## src/rtl/crc16_pkg.sv

```systemverilog
// Shared CRC-16 definitions for the serial CRC generator/checker pair.
package crc16_pkg;

  localparam logic [15:0] CRC16_POLY_CCITT = 16'h1021;
  localparam logic [15:0] CRC16_INIT_ZERO  = 16'h0000;

  typedef enum logic [1:0] {
    IDLE  = 2'd0,
    DATA  = 2'd1,
    CHECK = 2'd2
  } state_e;

  // One MSB-first shift of the CRC register with the next serial bit.
  function automatic logic [15:0] crc16_step(input logic [15:0] crc,
                                             input logic        din,
                                             input logic [15:0] poly);
    logic fb;
    fb = din ^ crc[15];
    return {crc[14:0], 1'b0} ^ (fb ? poly : 16'h0000);
  endfunction

endpackage

```

## src/rtl/crc16_serial_core.sv

```systemverilog
// Serial CRC-16 register: cleared to INIT, advanced one bit per enabled cycle.
module crc16_serial_core
  import crc16_pkg::*;
#(
  parameter logic [15:0] POLY = CRC16_POLY_CCITT,
  parameter logic [15:0] INIT = CRC16_INIT_ZERO
) (
  input  logic        i_clk,
  input  logic        i_clear,
  input  logic        i_enable,
  input  logic        i_bit,
  output logic [15:0] o_crc_next
);

  logic [15:0] r_crc;
  logic [15:0] w_crc_next;

  assign w_crc_next = crc16_step(r_crc, i_bit, POLY);
  assign o_crc_next = w_crc_next;

  // Clear has priority so a restart in the same cycle as a bit discards that bit.
  always_ff @(posedge i_clk) begin
    if (i_clear) begin
      r_crc <= INIT;
    end else if (i_enable) begin
      r_crc <= w_crc_next;
    end
  end

endmodule

```

## config.mk

```make
export PLATFORM = asap7
export DESIGN_NAME = crc16_serial_core
export DESIGN_NICKNAME = d
export VERILOG_FILES = /design/src/rtl/crc16_pkg.sv /design/src/rtl/crc16_serial_core.sv
export SDC_FILE = /design/constraint.sdc
export NUM_CORES = 1
export LEC_CHECK = 0
export ABC_AREA = 0
export BUFFER_PORTS_ARGS = -buffer_cell BUFx2_ASAP7_75t_R
export CAP_MARGIN = 20
export CORE_ASPECT_RATIO = 0.7
export CORE_MARGIN = 2
export CORE_UTILIZATION = 40
export CORNER = WC
export DETAILED_ROUTE_END_ITERATION = 7
export REMOVE_ABC_BUFFERS = 1
export SLEW_MARGIN = 20
export SYNTH_ARGS = -nofsm -noshare
export SYNTH_HDL_FRONTEND = slang
export SYNTH_SLANG_ARGS = --single-unit
```

## constraint.sdc

```tcl
# times in ps, capacitances in fF
create_clock -name i_clk -period 335 [get_ports i_clk]
set_input_delay 16.75 -clock i_clk [delete_from_list [all_inputs] [get_ports i_clk]]
set_output_delay 16.75 -clock i_clk [all_outputs]
set_load 5 [all_outputs]
```

==> impl_metrics.env, run 1 <==
export IMPL_status="completed"
export IMPL_synthXorXnorAreaFrac_pct=3.96
export IMPL_die_h_um=8.61
export IMPL_tightest_slew_ps=150
export IMPL_cts_sinks=16
export IMPL_clk_pin_slew_ps=43
export IMPL_max_freq_mhz=3030
export IMPL_route_m3_wl_um=75
export IMPL_synthAdderAreaFrac_pct=0
export IMPL_cp_start_kind="flip-flop"
export IMPL_drive_above_1_share_pct=44.7
export IMPL_critical_path_max_stage_delay_ps=90
export IMPL_cts_buffers=3
export IMPL_power_density_nw_per_um2=7660
export IMPL_synth_compound_area_share_pct=13.4
export IMPL_hold_path_class="in -> reg"
export IMPL_grt_overflow=0
export IMPL_ir_drop_mv=1.39
export IMPL_post_dp_cell_area_um2=12.2
export IMPL_via_per_inst=5.07
export IMPL_top_register="r_crc"
export IMPL_grt_max_degree=19
export IMPL_period_share_pct=98.6
export IMPL_final_nets=109
export IMPL_gp_congestion=0.511
export IMPL_synthSimpleGateAreaFrac_pct=16.3
export IMPL_cts_hold_buf=0
export IMPL_p_seq_share_pct=51.1
export IMPL_ant_nets=0
export IMPL_ys_warn_count=1
export IMPL_synth_seq_cells=16
export IMPL_port_buffers=19
export IMPL_required_ps=318
export IMPL_synth_comb_area_leader="buffers and inverters"
export IMPL_avgSynthCellArea_um2=0.114
export IMPL_cts_root_buf="BUFx2"
export IMPL_drc_errors=0
export IMPL_syn_inst=107
export IMPL_die_w_um=10.6
export IMPL_start_util_pct=43.0
export IMPL_wl_m4_um=27
export IMPL_pwr_share_clk_pct=20.9
export IMPL_largest_register_ffs=16
export IMPL_p_leak_nw=143
export IMPL_swShare_pct=31.2
export IMPL_drtIter0Drc=11
export IMPL_grt_first_pass_wirelength_um=300
export IMPL_cts_htree_levels=1
export IMPL_fillCellCount=153
export IMPL_rrSetupSlack_ps=53
export IMPL_top_layer="M5"
export IMPL_ff2ff_path_depth=4
export IMPL_cts_max_path_buffers=2
export IMPL_wirelength_um=187
export IMPL_antennaDiodeCount=0
export IMPL_area_growth_pct=5.52
export IMPL_hold_viol=0
export IMPL_reg_largest_list="r_crc x16"
export IMPL_crit_path_start="r_crc[15]$_SDFFE_PP0P_"
export IMPL_clk_latency_ps=64
export IMPL_slew_headroom_pct=53.0
export IMPL_finalInstanceArea_um2=12.8
export IMPL_wire_per_inst_um=1.39
export IMPL_synth_area_um2=12.1
export IMPL_r2r_start="r_crc[15]$_SDFFE_PP0P_"
export IMPL_critPathCapture="o_crc_next[12]"
export IMPL_crit_path_max_fanout=5
export IMPL_max_cap_violations=0
export IMPL_cellInternalPower_w=0.0000674
export IMPL_holdWs_ps=14.5
export IMPL_setup_worst_path_class="reg -> out"
export IMPL_fp_coreArea_um2=28.2
export IMPL_first_global_vias=643
export IMPL_p_switching_w=0.0000306
export IMPL_min_period_ps=330
export IMPL_vias=684
export IMPL_ios=20
export IMPL_worst_ep_arrival_time_ps=314
export IMPL_m2Wirelength_um=81
export IMPL_rsz0062_at_grt="yes"
export IMPL_r2r_end="r_crc[12]$_SDFFE_PP0P_"
export IMPL_dieArea_um2=91.1
export IMPL_skew_ps=4.79
export IMPL_setup_viol=0
export IMPL_crit_slowest_cell="DFFHQNx1"
export IMPL_num_rows=16
export IMPL_crit_chain="XOR2x2 > INVx4 > XNOR2x2 > BUFx6f"
export IMPL_cts_tree="done"
export IMPL_drv_slew=0
export IMPL_critPathCaptureType="primary output"
export IMPL_firstDrtPassIters=2
export IMPL_power_w=0.0000981
export IMPL_grt_usage_pct=2.64
export IMPL_yosysUniqueCellTypes=13
export IMPL_combPwrFrac_pct=27.9
export IMPL_yosysSeqAreaShare_pct=38.4
export IMPL_dpl_hpwl_um=143
worst max-delay path, delay by kind of cell, from the launching register on:
| family | cells | cell delay [ps] |
|---|---|---|
| xor gates and xnor gates | 2 | 111 |
| DFF | 1 | 90 |
| buffers and inverters | 2 | 48 |
routing by layer:
layer,vias to the layer above,GRT usage [%]
M5,0,0.671
M4,11,2.77
M2,340,5.53
M3,32,4.21
M1,301,-
M7,-,0
M6,0,0
timing repair:
action,CTS,global route
pin swaps,1,1
resized for setup,2,4
endpoints found under the setup margin,2,2
setup buffers,2,2
layout by cell type (no fill, tap or decap), drive strengths merged:
cell and instances:
BUF 28, OA211 14, AND4 4, INV 20, XOR2 1, OR3 4, DFFHQN 16, NAND2 14
XNOR2 2
cells in the mapped netlist (all sizes together):
cell type,count,area [um^2]
OA211,14,1.63
OR3,4,0.350
NAND2,14,1.22
BUF,32,2.46
DFFHQN,16,4.67
AND4,4,0.408
INV,20,0.919
XNOR2,2,0.321
XOR2,1,0.160
area by class of cell:
class / instances / area, um^2 / share of cell area [%]
Clock buffer: 3 / 0.219 / 1.71
Inverter: 20 / 0.919 / 7.17
Multi-Input combinational cell: 39 / 4.10 / 32.0
Sequential cell: 16 / 4.67 / 36.4
Tap cell: 32 / 0.933 / 7.28
Timing Repair Buffer: 25 / 1.98 / 15.5
worst min path at each step:
stage	startpoint	to	slack, ps	cells past startpoint
floorplan	i_enable	r_crc[11]$_SDFFE_PP0P_	47	1
global placement	i_enable	r_crc[15]$_SDFFE_PP0P_	90	2
detailed placement	i_enable	r_crc[15]$_SDFFE_PP0P_	90	2
CTS	i_enable	r_crc[15]$_SDFFE_PP0P_	13	2
global route	i_enable	r_crc[15]$_SDFFE_PP0P_	11	2
finish	i_enable	r_crc[15]$_SDFFE_PP0P_	14	2
stage by stage:
step	setup TNS (ps)	util, %	worst slack, ps	instances
after floorplan	0	-	73.4	75
after global placement	0	43.1	65.9	128
after detailed placement	0	43.1	63.1	128
after CTS	0	44.5	0.186	133
after global routing	-7.12	45.4	-3.72	135
final	0	45.4	4.64	135
cell families (layout without fill, tap and decap cells):
logic type | after synthesis | in the layout
compound gates | 14 | 14
flops | 16 | 16
simple gates | 22 | 22
xor+xnor | 3 | 3
buf+inv | 52 | 48
power groups by stage:
stage / Sequential, W / Clock, W / Combinational, W
floorplan: 0.0000517 / 0 / 0.0000174
global placement: 0.0000519 / 0 / 0.0000250
detailed placement: 0.0000519 / 0 / 0.0000250
CTS: 0.0000502 / 0.0000210 / 0.0000260
global route: 0.0000504 / 0.0000224 / 0.0000287
finish: 0.0000502 / 0.0000206 / 0.0000274
(Power assumes the default switching activity.)
==> inputs of run 2 (changes only) <==
CORE_UTILIZATION = 53   (was 40)
PLACE_DENSITY = 0.79   (was not set)
==> impl_metrics.env, run 2 (same netlist as run 1, synthesis figures left out) <==
export IMPL_start_util_pct=57.2
export IMPL_final_common_cell="BUFx2"
export IMPL_rrSetupSlack_ps=53
export IMPL_drtIter0Drc=24
export IMPL_skew_ps=4.98
export IMPL_top_register="r_crc"
export IMPL_first_global_vias=656
export IMPL_cp_start_kind="flip-flop"
export IMPL_cts_buffers=3
export IMPL_reg_largest_list="r_crc x16"
export IMPL_setup_worst_path_class="reg -> out"
export IMPL_crit_path_max_fanout=5
export IMPL_die_h_um=8.01
export IMPL_cts_root_buf="BUFx2"
export IMPL_fillCellCount=134
export IMPL_dpl_hpwl_um=132
export IMPL_route_m3_wl_um=75
export IMPL_tightest_slew_ps=204
export IMPL_required_ps=318
export IMPL_largest_register_ffs=16
export IMPL_m2Wirelength_um=82
export IMPL_port_buffers=19
export IMPL_cts_max_path_buffers=2
export IMPL_p_leak_nw=141
export IMPL_fp_coreArea_um2=21.2
export IMPL_clk_pin_slew_ps=42
export IMPL_cts_htree_levels=1
export IMPL_grt_overflow=0
export IMPL_critPathCaptureType="primary output"
export IMPL_vias=682
export IMPL_power_density_nw_per_um2=7780
export IMPL_firstDrtPassIters=3
export IMPL_hold_viol=0
export IMPL_min_period_ps=330
export IMPL_stdcell_count=129
export IMPL_grt_max_degree=35
export IMPL_drc_errors=0
export IMPL_num_rows=14
export IMPL_final_nets=107
export IMPL_via_per_inst=5.29
export IMPL_die_w_um=9.72
export IMPL_antennaDiodeCount=0
export IMPL_post_dp_cell_area_um2=11.9
export IMPL_rsz0062_at_grt="yes"
export IMPL_finalInstanceArea_um2=12.5
export IMPL_cts_tree="done"
export IMPL_worst_ep_arrival_time_ps=313
export IMPL_ir_drop_mv=3.97
export IMPL_dpl_cell_count=122
export IMPL_drive_above_1_share_pct=43.6
export IMPL_clk_latency_ps=63
export IMPL_slew_headroom_pct=36.4
export IMPL_cts_hold_buf=0
export IMPL_fin_util_pct=59.1
export IMPL_final_cell_mix="24 x BUFx2, 19 x INVx1, 16 x DFFHQNx1"
export IMPL_dieArea_um2=77.8
export IMPL_cts_sinks=16
export IMPL_gp_congestion=0.510
export IMPL_max_cap_violations=0
export IMPL_grt_usage_pct=2.92
export IMPL_power_w=0.0000976
export IMPL_wl_m4_um=16
export IMPL_status="completed"
export IMPL_drv_slew=0
export IMPL_wirelength_um=179
export IMPL_period_share_pct=98.6
export IMPL_hold_path_class="in -> reg"
export IMPL_grt_first_pass_wirelength_um=300
export IMPL_dp_slack_ps=62.8
export IMPL_wire_per_inst_um=1.39
export IMPL_ios=20
export IMPL_setup_viol=0
export IMPL_ant_nets=0
export IMPL_area_growth_pct=3.24
export IMPL_max_freq_mhz=3030
export IMPL_finalWorstSetupSlack_ps=4.82
[run 2: changes by cell type in the layout (fill, tap and decap cells not counted)]
| cell | before | now |
|---|---|---|
| BUFx2 | 25 | 24 |
| BUFx3 | 1 | 0 |
[run 2: power breakdown]
group	leakage, nW	switching, W	internal, W
registers	44.5	0.00000227	0.0000479
logic	93.5	0.0000150	0.0000121
clock network	2.83	0.0000130	0.00000723
total	141	0.0000303	0.0000672
[run 2: final timing paths]
check | start | end | cells after the start
setup / recovery | r_crc[15]$_SDFFE_PP0P_ | o_crc_next[5] | 4
hold reg to reg | r_crc[14]$_SDFFE_PP0P_ | r_crc[15]$_SDFFE_PP0P_ | 2
setup reg to reg | r_crc[15]$_SDFFE_PP0P_ | r_crc[12]$_SDFFE_PP0P_ | 5
hold / removal | i_clear | r_crc[5]$_SDFFE_PP0P_ | 4
[run 2: what timing repair did]
action / in CTS / in global routing
setup buffers: 2 / 2
hold endpoints to repair: 0 / 0
setup endpoints to repair: 2 / 2
resized for setup: 2 / 4
pin swaps: 1 / 2
[run 2: per-layer routing]
metal  share of wire [%]  global-route usage, %
M4                   8.9                   2.51
M5                   2.8                  0.466
M2                    46                   6.27
M7                     0                      0
M3                    42                   5.04
M6                     0                      0
[run 2: metrics by stage]
| stage | hold slack [ps] | setup TNS (ps) |
|---|---|---|
| 6_report | 26.6 | 0 |
| 5_1_grt | 25.9 | -9.44 |
| 4_1_cts | 25.4 | 0 |
| 3_5_place_dp | 101 | 0 |
| 3_3_place_gp | 101 | 0 |
| 2_1_floorplan | 47.2 | 0 |
[run 2: layout make-up]
class,instances,area (um^2),share of cell area [%]
clock buffers,3,0.219,1.74
inverters,20,0.919,7.33
multi-input cells,39,4.10,32.7
repair buffers,23,1.82,14.5
well taps,28,0.816,6.51
flip-flops and latches,16,4.67,37.2
[run 2: critical path: stages, from the launching register on]
cell and delay (ps):
DFFHQNx1 90, XOR2x2 56, INVx4 18, XNOR2x2 56, BUFx6f 31
==> inputs of run 3 (changes only) <==
CORE_UTILIZATION = 50   (was 53)
PLACE_DENSITY = 0.75   (was 0.79)
==> impl_metrics.env, run 3 (same netlist as run 1, synthesis figures left out) <==
export IMPL_ir_drop_mv=3.75
export IMPL_vias=696
export IMPL_grt_max_degree=35
export IMPL_fillCellCount=142
export IMPL_drtIter0Drc=19
export IMPL_cp_start_kind="flip-flop"
export IMPL_post_dp_cell_area_um2=11.9
export IMPL_gp_congestion=0.498
export IMPL_wire_per_inst_um=1.47
export IMPL_cts_buffers=3
export IMPL_top_register="r_crc"
export IMPL_start_util_pct=55.1
export IMPL_dpl_cell_count=122
export IMPL_num_rows=14
export IMPL_status="finished with violations"
export IMPL_power_density_nw_per_um2=8180
export IMPL_tightest_slew_ps=200
export IMPL_hold_path_class="in -> reg"
export IMPL_area_growth_pct=3.84
export IMPL_firstDrtPassIters=3
export IMPL_finalWorstSetupSlack_ps=-0.940
export IMPL_crit_path_max_fanout=3
export IMPL_critPathCaptureType="primary output"
export IMPL_drc_errors=0
export IMPL_dpl_hpwl_um=135
export IMPL_drive_above_1_share_pct=43.6
export IMPL_period_share_pct=100
export IMPL_reg_largest_list="r_crc x16"
export IMPL_setup_worst_path_class="reg -> out"
export IMPL_hold_viol=0
export IMPL_grt_usage_pct=3.04
export IMPL_area_sequential_um2=4.67
export IMPL_first_global_vias=687
export IMPL_cts_tree="done"
export IMPL_multi_input_area_um2=4.10
export IMPL_die_h_um=8.12
export IMPL_largest_register_ffs=16
export IMPL_slew_headroom_pct=37.6
export IMPL_setup_viol=2
export IMPL_fp_coreArea_um2=22.0
export IMPL_power_w=0.000103
export IMPL_wirelength_um=189
export IMPL_stdcell_count=129
export IMPL_max_cap_violations=0
export IMPL_port_buffers=19
export IMPL_clk_latency_ps=66
export IMPL_clk_pin_slew_ps=47
export IMPL_worst_ep_arrival_time_ps=319
export IMPL_via_per_inst=5.40
export IMPL_antennaDiodeCount=0
export IMPL_violations="negative setup slack"
export IMPL_final_nets=106
export IMPL_rsz0062_at_grt="yes"
export IMPL_required_ps=318
export IMPL_ios=20
export IMPL_cts_root_buf="BUFx2"
export IMPL_max_freq_mhz=2980
export IMPL_final_common_cell="BUFx2"
export IMPL_fin_tns_setup_ps=-1.71
export IMPL_cts_htree_levels=1
export IMPL_final_cell_mix="21 x BUFx2, 19 x INVx1, 16 x DFFHQNx1"
export IMPL_drv_slew=0
export IMPL_ant_nets=0
export IMPL_cts_sinks=16
export IMPL_finalInstanceArea_um2=12.6
export IMPL_dieArea_um2=80.3
export IMPL_skew_ps=6.30
export IMPL_min_period_ps=336
export IMPL_grt_overflow=0
export IMPL_dp_slack_ps=61.2
export IMPL_p_leak_nw=143
export IMPL_grt_first_pass_wirelength_um=312
export IMPL_die_w_um=9.89
export IMPL_cts_max_path_buffers=2
==> run 3: cell count changes in the layout (fill, tap and decap cells not counted) <==
| cell | delta |
|---|---|
| BUFx2 | -3 |
| BUFx3 | +2 |
| BUFx4f | +1 |
==> run 3: timing repair <==
item                                    in CTS  in global routing
pin swaps                                    1                  0
endpoints found under the setup margin       2                  3
gates resized for setup                      6                  1
hold buffers                                 0                  0
setup buffers                                3                  0
==> run 3: critical path, cell delays in order (launching register included) <==
cell      delay [ps]
DFFHQNx1          96
XOR2x2            56
INVx4             15
XNOR2x2           54
BUFx6f            30
==> run 3: where the power goes <==
group | internal (W) | leakage, nW | total, W | switching, W
Combinational | 0.0000121 | 93.5 | 0.0000272 | 0.0000150
Sequential | 0.0000478 | 44.5 | 0.0000502 | 0.00000230
Clock | 0.0000114 | 4.71 | 0.0000259 | 0.0000144
Total | 0.0000714 | 143 | 0.000103 | 0.0000317
==> run 3: stage by stage <==
stage | hold slack, ps | utilization (%)
2_1_floorplan | 47.2 | -
3_3_place_gp | 101 | 53.9
3_5_place_dp | 101 | 53.9
4_1_cts | 22.2 | 57.1
5_1_grt | 23.6 | 57.2
6_report | 21.9 | 57.2
==> run 3: cell type report <==
cell class	count	share of cell area, %
Timing Repair Buffer	22	14.1
Clock buffer	4	2.66
Inverter	20	7.28
Tap cell	28	6.47
Sequential cell	16	37.0
Multi-Input combinational cell	39	32.5
==> run 3: routing by layer <==
metal | wire length [um] | GRT usage (%) | vias to the layer above
M1 | - | - | 296
M2 | 83 | 6.73 | 352
M3 | 76 | 4.94 | 41
M4 | 24 | 2.60 | 7
M5 | 5 | 0.767 | 0
M6 | 0 | 0 | 0
M7 | 0 | 0 | -
==> run 3: worst paths after layout <==
check | depth (start not counted) | startpoint | endpoint | slack (ps)
worst min-delay path | 4 | i_clear | r_crc[5]$_SDFFE_PP0P_ | 22
worst min register to register | 2 | r_crc[10]$_SDFFE_PP0P_ | r_crc[10]$_SDFFE_PP0P_ | 122
worst max-delay path | 4 | r_crc[15]$_SDFFE_PP0P_ | o_crc_next[12] | -0.9
worst max register to register | 4 | r_crc[15]$_SDFFE_PP0P_ | r_crc[5]$_SDFFE_PP0P_ | 48
